`config.mk`:
```
export PLATFORM = ihp-sg13g2
export DESIGN_NAME = seg7_scan_driver
export DESIGN_NICKNAME = d
export VERILOG_FILES = /design/src/rtl/seg7_pkg.sv /design/src/rtl/seg7_glyph.sv /design/src/rtl/seg7_scan_driver.sv
export SDC_FILE = /design/constraint.sdc
export NUM_CORES = 1
export LEC_CHECK = 0
export ABC_AREA = 1
export BUFFER_PORTS_ARGS = -buffer_cell sg13g2_buf_2
export CAP_MARGIN = 25
export CORE_ASPECT_RATIO = 1.5
export CORE_MARGIN = 20
export CORE_UTILIZATION = 30
export DETAILED_ROUTE_END_ITERATION = 10
export GPL_TIMING_DRIVEN = 0
export MAX_ROUTING_LAYER = Metal4
export SLEW_MARGIN = 40
export SYNTH_ARGS = -nofsm -noshare
export SYNTH_HDL_FRONTEND = slang
export SYNTH_SLANG_ARGS = --single-unit
export TNS_END_PERCENT = 10
```
`constraint.sdc`:
```
create_clock -name clk -period 1.76 [get_ports clk]
set_input_delay 0.176 -clock clk [delete_from_list [all_inputs] [get_ports clk]]
set_output_delay 0.176 -clock clk [all_outputs]
set_load 0.1 [all_outputs]
```
`src/rtl/seg7_pkg.sv`:
```
// seg7_pkg: shared types and constants for the 7-segment scan driver.
//   seg_t      - 8-bit segment vector {dp,g,f,e,d,c,b,a}
//   SEG_OFF    - active-low all-segments-off pattern
//   GLYPH_ROM  - active-high glyphs for hex values 0..F (dp bit clear)
package seg7_pkg;

  typedef logic [7:0] seg_t;

  localparam seg_t SEG_OFF = 8'hFF;

  localparam seg_t GLYPH_ROM [16] = '{
    8'h3f, 8'h06, 8'h5b, 8'h4f,
    8'h66, 8'h6d, 8'h7d, 8'h07,
    8'h7f, 8'h6f, 8'h77, 8'h7c,
    8'h39, 8'h5e, 8'h79, 8'h71
  };

endpackage

```
`src/rtl/seg7_glyph.sv`:
```
// seg7_glyph: combinational code-to-segment decoder.
//   code in 5 : bit 4 = decimal point, bits 3:0 = hex value
//   seg  out 8: active-high segments {dp,g,f,e,d,c,b,a}
module seg7_glyph
  import seg7_pkg::*;
(
  input  logic [4:0] code,
  output logic [7:0] seg
);

  seg_t glyph;

  always_comb begin
    glyph = GLYPH_ROM[code[3:0]];
    seg   = {code[4], glyph[6:0]};
  end

endmodule

```
`src/rtl/seg7_scan_driver.sv`:
```
// seg7_scan_driver: time-multiplexed driver for DIGITS common-anode
// 7-segment displays with per-frame brightness PWM, leading-zero
// suppression and frame-synchronous (tear-free) input capture.
//   clk, rst_n : clock, asynchronous active-low reset
//   i_digits   : 5-bit code per digit, digit k at [5k+4:5k]
//   i_blank    : per-digit dark enable
//   i_lz_en    : leading-zero suppression enable
//   i_bright   : brightness 0 (1/16 duty) .. 15 (full duty)
//   o_seg      : active-low segments {dp,g,f,e,d,c,b,a}
//   o_dig_an   : active-low digit anodes, at most one low
//   o_frame    : one-cycle pulse at the first output cycle of each frame
module seg7_scan_driver
  import seg7_pkg::*;
#(
  parameter int DIGITS   = 8,
  parameter int SCAN_DIV = 50000
) (
  input  logic                  clk,
  input  logic                  rst_n,
  input  logic [DIGITS*5-1:0]   i_digits,
  input  logic [DIGITS-1:0]     i_blank,
  input  logic                  i_lz_en,
  input  logic [3:0]            i_bright,
  output logic [7:0]            o_seg,
  output logic [DIGITS-1:0]     o_dig_an,
  output logic                  o_frame
);

  localparam int IDX_W  = (DIGITS > 1) ? $clog2(DIGITS) : 1;
  localparam int DIV_W  = $clog2(SCAN_DIV);
  localparam int PH_DIV = SCAN_DIV / 16;
  localparam int PH_W   = $clog2(PH_DIV);

  localparam logic [IDX_W-1:0] IDX_LAST = IDX_W'(DIGITS - 1);
  localparam logic [DIV_W-1:0] DIV_LAST = DIV_W'(SCAN_DIV - 1);
  localparam logic [PH_W-1:0]  PH_LAST  = PH_W'(PH_DIV - 1);

  logic [DIV_W-1:0]      div_cnt;
  logic [PH_W-1:0]       ph_sub;
  logic [3:0]            phase;
  logic [IDX_W-1:0]      idx;
  logic                  slot_end;
  logic                  frame_end;

  logic [DIGITS*5-1:0]   sh_digits;
  logic [DIGITS-1:0]     sh_blank;
  logic                  sh_lz_en;
  logic [3:0]            sh_bright;

  logic [DIGITS-1:0]     suppress;
  logic                  zero_run;
  logic [4:0]            cur_code;
  seg_t                  cur_glyph;
  logic                  dig_on;
  seg_t                  seg_nxt;
  logic [DIGITS-1:0]     an_nxt;
  logic                  frame_nxt;

  seg_t                  seg_p1;
  logic [DIGITS-1:0]     an_p1;
  logic                  frame_p1;

  // ---- stage 0: scan counters and shadow capture ----
  // phase is tracked with its own prescaler rather than dividing div_cnt,
  // so no divider is needed for non-power-of-two SCAN_DIV.
  assign slot_end  = (div_cnt == DIV_LAST);
  assign frame_end = slot_end && (idx == IDX_LAST);

  always_ff @(posedge clk or negedge rst_n) begin
    if (!rst_n) begin
      div_cnt <= '0;
      ph_sub  <= '0;
      phase   <= '0;
      idx     <= '0;
    end else if (slot_end) begin
      div_cnt <= '0;
      ph_sub  <= '0;
      phase   <= '0;
      idx     <= (idx == IDX_LAST) ? '0 : idx + 1'b1;
    end else begin
      div_cnt <= div_cnt + 1'b1;
      if (ph_sub == PH_LAST) begin
        ph_sub <= '0;
        phase  <= phase + 1'b1;
      end else begin
        ph_sub <= ph_sub + 1'b1;
      end
    end
  end

  // Shadow resets to all-blank so the first frame after reset is dark.
  always_ff @(posedge clk or negedge rst_n) begin
    if (!rst_n) begin
      sh_digits <= '0;
      sh_blank  <= '1;
      sh_lz_en  <= 1'b0;
      sh_bright <= 4'd0;
    end else if (frame_end) begin
      sh_digits <= i_digits;
      sh_blank  <= i_blank;
      sh_lz_en  <= i_lz_en;
      sh_bright <= i_bright;
    end
  end

  // Digit k is a leading zero when it and every higher digit hold code 0
  // (dp included); scan from the top down carrying the all-zero run.
  always_comb begin
    suppress = '0;
    zero_run = 1'b1;
    for (int k = DIGITS - 1; k >= 0; k--) begin
      zero_run    = zero_run && (sh_digits[5*k +: 5] == 5'h00);
      suppress[k] = sh_lz_en && zero_run && (k != 0);
    end
  end

  assign cur_code = sh_digits[5*idx +: 5];

  seg7_glyph u_glyph (
    .code (cur_code),
    .seg  (cur_glyph)
  );

  // div_cnt == 0 is a forced dark cycle between slots to avoid ghosting.
  always_comb begin
    dig_on    = !sh_blank[idx] && !suppress[idx] &&
                (phase <= sh_bright) && (div_cnt != '0);
    seg_nxt   = SEG_OFF;
    an_nxt    = '1;
    if (dig_on) begin
      seg_nxt     = ~cur_glyph;
      an_nxt[idx] = 1'b0;
    end
    frame_nxt = (idx == '0) && (div_cnt == '0);
  end

  // ---- stage 1: registered pin outputs ----
  always_ff @(posedge clk or negedge rst_n) begin
    if (!rst_n) begin
      seg_p1   <= SEG_OFF;
      an_p1    <= '1;
      frame_p1 <= 1'b0;
    end else begin
      seg_p1   <= seg_nxt;
      an_p1    <= an_nxt;
      frame_p1 <= frame_nxt;
    end
  end

  assign o_seg    = seg_p1;
  assign o_dig_an = an_p1;
  assign o_frame  = frame_p1;

endmodule

```
==> results.json, run 1 <==
{
  "status": "complete, but fails checks",
  "violations": "fanout limit",
  "cp.required_ns": 1.94,
  "routedLengthmetal2_um": 10800,
  "critPathSlowestCell": "dfrbpq_1",
  "crit_path_start_kind": "flop",
  "die_area_um2": 44900,
  "synthToLayoutAreaGrowth_pct": 21.5,
  "worstHoldStart": "i_blank[7]",
  "timing.critical_path.mode_cell": "buf_4",
  "die_y_um": 250,
  "slowest_delay_ns": 0.18,
  "yosys_register_bits": 105,
  "r2r-start": "div_cnt[7]$_DFF_PN0_",
  "worst_pin_slew_ns": 0.332,
  "p_leak_uw": 1.17,
  "critPathTopFamily": "buffers and inverters",
  "rsz0062_at_grt": "yes",
  "period_share_pct": 95.3,
  "busiest_layer": "Metal2",
  "p_per_area_nw_per_um2": 508,
  "ys_seq_area_share_pct": 58.4,
  "drt_iter0_drc": 199,
  "n_antenna_cell": 0,
  "crit_buf_inv": 7,
  "max_freq_ghz": 0.596,
  "criticalPathCategory": "reg2reg",
  "hpwl_um": 14700,
  "final_net_count": 708,
  "metal4_usage_pct": 0.218,
  "initial_core_util_pct": 30.9,
  "synth_area_per_cell_um2": 16.9,
  "root_buffer": "buf_8",
  "maxCapViolCount": 0,
  "final_antenna_net_count": 0,
  "hold_ws_ns": 0.0202,
  "cp_max_fo": 8,
  "finalHoldViolations": 0,
  "final_util_pct": 37.5,
  "firstDrtPassIters": 6,
  "grt_use_metal2_pct": 15.7,
  "synth_cells": 521,
  "syn_nets": 576,
  "antenna_found_initial": 0,
  "drv_fanout": 1,
  "vias": 3925,
  "dieWidth_um": 180,
  "metal3_usage_pct": 7.37,
  "dp_cells": 623,
  "grt.total_usage_pct": 7.73,
  "cts.sinks": 105,
  "skew_ns": 0.00883,
  "drcViolationCount": 0,
  "fillers": 1823,
  "ctsLongestPathBuffers": 2,
  "fp.coreArea_um2": 28500,
  "layout-drive-gt1-share_pct": 19.1,
  "overflow": 0,
  "insertion_delay_ns": 0.30,
  "finalCriticalPeriod_ns": 1.68,
  "multiInputGateArea_um2": 3190,
  "synth_area_um2": 8800,
  "vias_per_cell": 5.97,
  "yosys_warnings": 1,
  "numCtsBuffers": 17,
  "register_area_um2": 5140,
  "cp-end-kind": "flop",
  "peakVddDrop_uv": 13200,
  "wl_metal4_um": 609,
  "grt_pass1_wl_um": 27300,
  "setup_viol": 0,
  "port_buffers": 71,
  "wirelength_um": 18300,
  "cts_tree": "done",
  "final_cells": 658,
  "crit_arrival_ns": 1.86,
  "grt_pass1_vias": 3814,
  "routedWlPerCell_um": 27.8,
  "row_count": 54,
  "slew_viol_final": 0,
  "hp-class": "in2reg",
  "cp-startpoint": "div_cnt[7]$_DFF_PN0_",
  "clk_pin_slew_worst_paths_ns": 0.03,
  "path_cells": "inv_1 -> nand4_1 -> nor4_2 -> nand3_1 -> buf_4 -> inv_2 -> nand2_1 -> buf_2 -> buf_4 -> buf_2 -> buf_4 -> mux2_1",
  "ios": 72,
  "metal3_length_um": 6890,
  "nWellTaps": 0,
  "gp_congestion": 0.583,
  "htree_num_levels": 4,
  "grt_max_degree": 17,
  "ys_types": 26,
  "timing.slew.headroom_pct": 86.7
}
[synthesized netlist by cell type, drive strengths merged]
master	count	area, um2
xnor2	6	87.1
nand3b	1	12.7
nand2b	8	78.0
buf	15	127
a22oi	7	75.9
nand3	14	127
nand2	77	566
nor4	6	65.3
a21oi	18	163
nor2	60	435
o21ai	41	372
nand4	7	76.2
dfrbpq	105	5140
or2	1	9.07
nor3	31	303
a221oi	3	43.5
nor2b	15	140
mux2	31	562
inv	73	397
and2	2	18.1
[final cells by class]
type,count,share of cell area [%]
clock inverter,7,0.356
clock buffer,17,7.01
buffer,15,1.24
sequential,105,48.1
inverter,73,3.77
multi-input combinational,328,29.8
timing repair buffer,113,9.72
[worst paths after layout]
path | endpoint | cells after the start | slack, ns
setup reg to reg | sh_digits[27]$_DFFE_PN0P_ | 12 | 0.08
max in group asynchronous | div_cnt[5]$_DFF_PN0_ | 4 | 0.92
hold reg to reg | ph_sub[0]$_DFF_PN0_ | 1 | 0.27
hold / removal | sh_blank[7]$_DFFE_PN1P_ | 2 | 0.02
setup / recovery | sh_digits[27]$_DFFE_PN0P_ | 12 | 0.08
min in group asynchronous | o_dig_an[2]$_DFF_PN1_ | 2 | 0.25
[power by group]
| group | internal (uW) | switching (uW) |
|---|---|---|
| Sequential | 3150 | 21.8 |
| Clock | 1370 | 680 |
| Combinational | 81.6 | 130 |
| Total | 4610 | 832 |
[per-stage QoR]
step	cell area [um2]	TNS [ns]	setup slack, ns	total power (uW)
floorplan	8800	0	0.347	3290
global placement	9450	-0.883	-0.0996	3400
detailed placement	9670	-6.50	-0.285	3400
CTS	10500	-0.00693	-0.00693	5460
global route	10700	-0.396	-0.0342	5570
finish	10700	0	0.0827	5440
[registers in the layout (all words and copies together), names as in the netlist]
name,cells
o_frame,1
sh_lz_en,1
ph_sub,12
sh_bright,4
div_cnt,16
sh_digits,40
idx,3
sh_blank,8
o_dig_an,8
phase,4
o_seg,8
[repair_timing]
action / in CTS / in global routing
resized for setup: 11 / 18
setup endpoints to repair: 44 / 41
hold endpoints to repair: 0 / 5
setup buffers: 1 / 5
hold buffers: 0 / 5
pin swaps: 0 / 5
[layout by cell type (no fill, tap or decap)]
cell type and n:
inv_1 77, mux2_1 31, buf_8 1, nand2b_1 7, o21ai_1 41, nor3_1 26, nor3_2 5, nand2b_2 1
xnor2_1 6, nand2_2 5, nor2_2 3, or2_1 1, nor4_2 1, nor2_1 57, dfrbpq_1 105, a221oi_1 3
nor2b_2 3, inv_2 3, a21oi_1 18, buf_4 7, a22oi_1 7, buf_1 35, nand3_1 14, nor4_1 5
nand3b_1 1, buf_2 81, nand4_1 7, buf_16 16, dlygate4sd3_1 5, and2_1 2, nand2_1 72, nor2b_1 12
[kinds of logic (layout without fill, tap and decap cells)]
logic type / after synthesis / in the layout / share of synthesized area [%]
AO/OA/AOI/OAI: 69 / 69 / 7.44
flip-flops: 105 / 105 / 58.4
buffers and inverters: 88 / 225 / 5.96
multiplexers: 31 / 31 / 6.39
AND/OR/NAND/NOR: 222 / 222 / 20.8
XOR/XNOR: 6 / 6 / 0.989
[per-layer routing]
| metal | vias to the layer above | share of wire (%) |
|---|---|---|
| Metal2 | 1759 | 59 |
| Metal1 | 2066 | - |
| Metal4 | 0 | 3.3 |
| Metal3 | 100 | 38 |
| Metal5 | - | 0 |
No activity file was read; power rests on OpenSTA's default activity.
==> inputs of run 2 (changes only) <==
- clock period: 1.76 -> 1.88 ns (I/O delays scaled with it)
==> run 2 against run 1 <==
The flow still finishes with violations (fanout limit). Die area is the same. Cell count shrank 1.4%. Register-to-register slack gained 0.04 ns. Maximum frequency shrank 4.7%. Combinational power shrank 9.4%. Critical path type unchanged. Largest power group unchanged.
==> results.json, run 2 (synthesis gave the netlist of run 1 again) <==
{
  "status": "complete, but fails checks",
  "violations": "fanout limit",
  "setup_viol": 0,
  "crit_path_end": "div_cnt[15]$_DFF_PN0_",
  "hpwl_um": 14700,
  "ctsLongestPathBuffers": 2,
  "timing.critical_path.mode_cell": "nor3_2",
  "die_y_um": 250,
  "grt_pass1_wl_um": 27200,
  "criticalPathCategory": "reg2reg",
  "drt_iter0_drc": 176,
  "drv_fanout": 1,
  "worst_pin_slew_ns": 0.330,
  "crit_arrival_ns": 1.94,
  "final_antenna_net_count": 0,
  "crit_path_start_kind": "flop",
  "firstDrtPassIters": 4,
  "finalCriticalPeriod_ns": 1.76,
  "cts_tree": "done",
  "routedWlPerCell_um": 27.9,
  "cp-end-kind": "flop",
  "p_leak_uw": 1.18,
  "power_switching_uw": 775,
  "layout-drive-gt1-share_pct": 17.6,
  "slew_viol_final": 0,
  "max_freq_ghz": 0.568,
  "nWellTaps": 0,
  "die_area_um2": 44900,
  "numCtsBuffers": 17,
  "skew_ns": 0.00813,
  "cp.required_ns": 2.06,
  "timing.slew.headroom_pct": 86.8,
  "clk_pin_slew_worst_paths_ns": 0.03,
  "htree_num_levels": 4,
  "grt_max_degree": 17,
  "peakVddDrop_uv": 21600,
  "port_buffers": 71,
  "final_area_um2": 10500,
  "insertion_delay_ns": 0.30,
  "final_net_count": 699,
  "r2r-start": "div_cnt[0]$_DFF_PN0_",
  "grt.total_usage_pct": 7.73,
  "row_count": 54,
  "path_cells": "nand2_2 -> nor3_2 -> nand4_1 -> nor3_2 -> nand3_1 -> nor3_2 -> nand2_2 -> nand2b_2 -> nor2b_2",
  "gp_congestion": 0.583,
  "total_power_uw": 5080,
  "final_util_pct": 36.9,
  "root_buffer": "buf_8",
  "swShare_pct": 15.2,
  "synthToLayoutAreaGrowth_pct": 19.6,
  "cp-startpoint": "div_cnt[0]$_DFF_PN0_",
  "final_common_cell": "dfrbpq_1",
  "r2r_cells": 9,
  "n_antenna_cell": 0,
  "fillers": 1841,
  "vias_per_cell": 5.89,
  "largest_reg_flops": 40,
  "top_register": "sh_digits",
  "p_comb_share_pct": 3.8,
  "p_int_uw": 4310,
  "cp_num_cells": 9,
  "drcViolationCount": 0,
  "placement.cell_area_um2": 9670,
  "maxCapViolCount": 0,
  "wirelength_um": 18100,
  "overflow": 0,
  "hold_ws_ns": 0.0314,
  "hp-class": "in2reg",
  "ios": 72,
  "period_share_pct": 93.6,
  "antenna_found_initial": 0,
  "top_regs": "sh_digits: 40 flops, div_cnt: 16 flops, ph_sub: 12 flops",
  "grt_pass1_vias": 3810,
  "dieWidth_um": 180,
  "p_per_area_nw_per_um2": 483,
  "vias": 3825,
  "finalHoldViolations": 0,
  "crit_buf_inv": 0,
  "timing.rr.end": "div_cnt[15]$_DFF_PN0_",
  "pwr-share-seq_pct": 58.4,
  "cts.sinks": 105,
  "initial_core_util_pct": 30.9,
  "critPathTopFamily": "simple AND/OR/NAND/NOR gates",
  "most-common-layout-cells": "105 x dfrbpq_1, 81 x buf_2, 78 x inv_1",
  "critPathSlowestCell": "nand4_1",
  "p_clk_share_pct": 37.8,
  "cp_max_fo": 5,
  "slowest_delay_ns": 0.30,
  "rsz0062_at_grt": "yes",
  "r2r_setup_slack_ns": 0.12,
  "fp.coreArea_um2": 28500
}
run 2: cell types whose count changed in the layout (fill, tap and decap cells not counted), sizes merged:
cell and delta:
dlygate4sd3 -4, buf -5
run 2: worst register-to-register path: stages, from the launching register on:
cell	delay, ns
dfrbpq_1	0.20
nand2_2	0.10
nor3_2	0.16
nand4_1	0.30
nor3_2	0.20
nand3_1	0.25
nor3_2	0.22
nand2_2	0.09
nand2b_2	0.04
nor2b_2	0.09
run 2: cell type report:
type	count	area, um2	share of cell area, %
clock inverter	7	38.1	0.362
inverter	73	401	3.81
sequential	105	5140	48.8
timing repair buffer	104	907	8.61
clock buffer	17	749	7.12
buffer	15	127	1.21
multi-input combinational	328	3160	30.0
run 2: power by group through the flow:
stage	Sequential (uW)	Combinational, uW	Clock, uW
after global routing	2970	208	2030
after CTS	2970	193	1950
after global placement	3000	181	0
final	2970	192	1920
after detailed placement	3000	192	0
after floorplan	2990	94.0	0
run 2: routing by layer:
layer	GRT usage, %	share of wire (%)	routed length, um	up-vias
Metal5	-	0	0	-
Metal4	0.218	3.8	686	0
Metal3	7.37	38	6840	90
Metal2	15.7	58	10600	1689
Metal1	-	-	-	2046
run 2: worst min path at each step:
stage | start | to | slack [ns] | depth (start not counted)
6_report | i_blank[7] | sh_blank[7]$_DFFE_PN1P_ | 0.03 | 2
5_1_grt | i_blank[5] | sh_blank[5]$_DFFE_PN1P_ | 0.009 | 2
4_1_cts | i_blank[4] | sh_blank[4]$_DFFE_PN1P_ | 0.01 | 2
3_5_place_dp | ph_sub[0]$_DFF_PN0_ | ph_sub[0]$_DFF_PN0_ | 0.27 | 1
3_3_place_gp | ph_sub[0]$_DFF_PN0_ | ph_sub[0]$_DFF_PN0_ | 0.26 | 1
2_1_floorplan | ph_sub[0]$_DFF_PN0_ | ph_sub[0]$_DFF_PN0_ | 0.25 | 1
run 2: per-stage QoR:
step | setup WS [ns] | instances | TNS (ns)
floorplan | 0.467 | 521 | 0
detailed placement | -0.165 | 623 | -2.71
CTS | 0.0443 | 648 | 0
global placement | 0.0204 | 592 | 0
global route | -0.0340 | 649 | -0.192
finish | 0.121 | 649 | 0
run 2: what timing repair did:
action,in CTS,in global routing
endpoints found under the setup margin,28,35
setup buffers,1,0
hold endpoints to repair,0,1
resized for setup,6,7
hold buffers,0,1
==> inputs of run 3 (changes only) <==
- CORE_MARGIN: 20 -> 22
==> run 3 against run 2 <==
The flow still finishes with violations (fanout limit). Critical path depth is 4 higher. Non-clock buffer count is 1 higher. Via count is 1.1% lower. Register-to-register slack barely moved. Total power barely moved. Count of clock-buffer cells in the layout did not move. Die area up 3.9%. Global-route usage shrank 0.19 points. Clock skew about the same. Core utilization shrank 0.63 points. Clock power barely moved.
==> results.json, run 3 (synthesis gave the netlist of run 1 again) <==
{
  "power_switching_uw": 777,
  "fp.coreArea_um2": 29000,
  "top_regs": "sh_digits: 40 flops, div_cnt: 16 flops, ph_sub: 12 flops",
  "p_per_area_nw_per_um2": 482,
  "metal3_length_um": 7220,
  "path_cells": "buf_2 -> buf_4 -> nor2_2 -> inv_1 -> nor2_1 -> nor3_1 -> nand4_1 -> nor3_1 -> nor2b_2 -> inv_1 -> buf_2 -> buf_2 -> nor2_1",
  "vias": 3784,
  "routedWlPerCell_um": 28.5,
  "wl_metal4_um": 586,
  "ios": 72,
  "clk_pin_slew_worst_paths_ns": 0.03,
  "peakVddDrop_uv": 9170,
  "final_net_count": 700,
  "maxCapViolCount": 0,
  "cp.required_ns": 2.05,
  "ctsLongestPathBuffers": 2,
  "row_count": 55,
  "insertion_delay_ns": 0.30,
  "crit_arrival_ns": 1.93,
  "worst_pin_slew_ns": 0.380,
  "antenna_found_initial": 0,
  "p_clk_share_pct": 37.8,
  "hold_path_end": "sh_blank[6]$_DFFE_PN1P_",
  "nWellTaps": 0,
  "r2r_setup_slack_ns": 0.12,
  "initial_core_util_pct": 30.3,
  "numCtsBuffers": 17,
  "vias_per_cell": 5.82,
  "wirelength_um": 18500,
  "grt.total_usage_pct": 7.54,
  "grt_pass1_vias": 3843,
  "r2r_cells": 13,
  "setup_viol": 0,
  "gp_congestion": 0.604,
  "largest_reg_flops": 40,
  "finalSetupTns_ns": 0,
  "r2r-start": "idx[0]$_DFFE_PN0P_",
  "drv_fanout": 1,
  "n_antenna_cell": 0,
  "dieWidth_um": 184,
  "status": "complete, but fails checks",
  "timing.slew.headroom_pct": 84.8,
  "grt_max_degree": 17,
  "max_freq_ghz": 0.568,
  "layout-drive-gt1-share_pct": 17.5,
  "drcViolationCount": 0,
  "crit_path_start_kind": "flop",
  "rsz0062_at_grt": "no",
  "overflow": 0,
  "whs_path_depth": 2,
  "port_buffers": 71,
  "htree_num_levels": 4,
  "criticalPathCategory": "reg2reg",
  "setup_ws_ns": 0.120,
  "finalHoldViolations": 0,
  "slew_viol_final": 0,
  "timing.critical_path.mode_cell": "buf_2",
  "cts.sinks": 105,
  "skew_ns": 0.00837,
  "routedLengthmetal2_um": 10700,
  "root_buffer": "buf_8",
  "critPathSlowestCell": "dfrbpq_1",
  "die_area_um2": 46700,
  "swShare_pct": 15.3,
  "hp-class": "in2reg",
  "finalCriticalPeriod_ns": 1.76,
  "p_leak_uw": 1.21,
  "final_common_cell": "dfrbpq_1",
  "cp-end-kind": "flop",
  "hpwl_um": 14900,
  "p_comb_share_pct": 3.8,
  "p_int_uw": 4310,
  "firstDrtPassIters": 4,
  "worstHoldStart": "i_blank[6]",
  "dp_worst_setup_slack_ns": -0.226,
  "violations": "fanout limit",
  "total_power_uw": 5080,
  "pwr-share-seq_pct": 58.4,
  "drt_iter0_drc": 162,
  "cts_tree": "done",
  "period_share_pct": 93.6,
  "most-common-layout-cells": "105 x dfrbpq_1, 81 x buf_2, 78 x inv_1",
  "synthToLayoutAreaGrowth_pct": 19.7,
  "timing.rr.end": "o_dig_an[2]$_DFF_PN1_",
  "final_antenna_net_count": 0,
  "cp_max_fo": 8,
  "slowest_delay_ns": 0.21,
  "grt_pass1_wl_um": 27600,
  "fillers": 1869,
  "die_y_um": 254,
  "top_register": "sh_digits"
}
==> run 3: cell types whose count changed in the layout (fill, tap and decap cells not counted) <==
cell / change
buf_4: +2
buf_1: -1
nand2_1: +1
nand2_2: -1
nor3_1: +1
nor3_2: -1
==> run 3: worst max-delay path, delay by kind of cell (launching register included) <==
family	cells	cell delay [ns]
buffers and inverters	6	0.60
DFF	1	0.21
and+or+nand+nor	7	0.84
==> run 3: worst max path at each step <==
stage	end	startpoint	cells after the start	slack (ns)
global route	o_dig_an[2]$_DFF_PN1_	idx[0]$_DFFE_PN0P_	13	0.02
floorplan	div_cnt[15]$_DFF_PN0_	div_cnt[0]$_DFF_PN0_	9	0.47
global placement	o_dig_an[2]$_DFF_PN1_	idx[2]$_DFFE_PN0P_	12	0.02
finish	o_dig_an[2]$_DFF_PN1_	idx[0]$_DFFE_PN0P_	13	0.12
CTS	sh_digits[29]$_DFFE_PN0P_	div_cnt[12]$_DFF_PN0_	12	0.01
detailed placement	o_dig_an[2]$_DFF_PN1_	idx[0]$_DFFE_PN0P_	13	-0.23
==> run 3: per-layer routing <==
metal   up-vias  share of wire [%]  GRT usage [%]
Metal3       95                 39           7.65
Metal1     2044                  -              -
Metal5        -                  0              -
Metal4        0                3.2              0
Metal2     1645                 58           14.9
==> run 3: what timing repair did <==
item / CTS / global route
setup buffers: 1 / 1
pin swaps: 0 / 1
endpoints found under the setup margin: 26 / 35
hold endpoints to repair: 0 / 1
hold buffers: 0 / 1
resized for setup: 7 / 8
==> run 3: power groups by stage <==
| stage | Sequential, uW | Combinational [uW] | Clock, uW |
|---|---|---|---|
| after floorplan | 2990 | 94.0 | 0 |
| after global placement | 3000 | 182 | 0 |
| after detailed placement | 2990 | 193 | 0 |
| after CTS | 2970 | 194 | 1950 |
| after global routing | 2970 | 209 | 2040 |
| final | 2970 | 192 | 1920 |
==> run 3: layout make-up <==
class                      instances  area (um2)  share of cell area [%]
buffer                            15         132                    1.26
clock buffer                      17         749                    7.11
clock inverter                     7        38.1                   0.361
inverter                          73         401                    3.80
multi-input combinational        328        3150                    29.9
sequential                       105        5140                    48.8
timing repair buffer             105         924                    8.76
==> run 3: stage by stage <==
stage	instances	util, %	hold slack (ns)	instance area [um2]
floorplan	521	-	0.246	8800
global placement	592	32.5	0.261	9450
detailed placement	623	33.3	0.264	9670
CTS	648	36.1	0.0107	10500
global route	650	36.3	0.00955	10500
finish	650	36.3	0.0328	10500
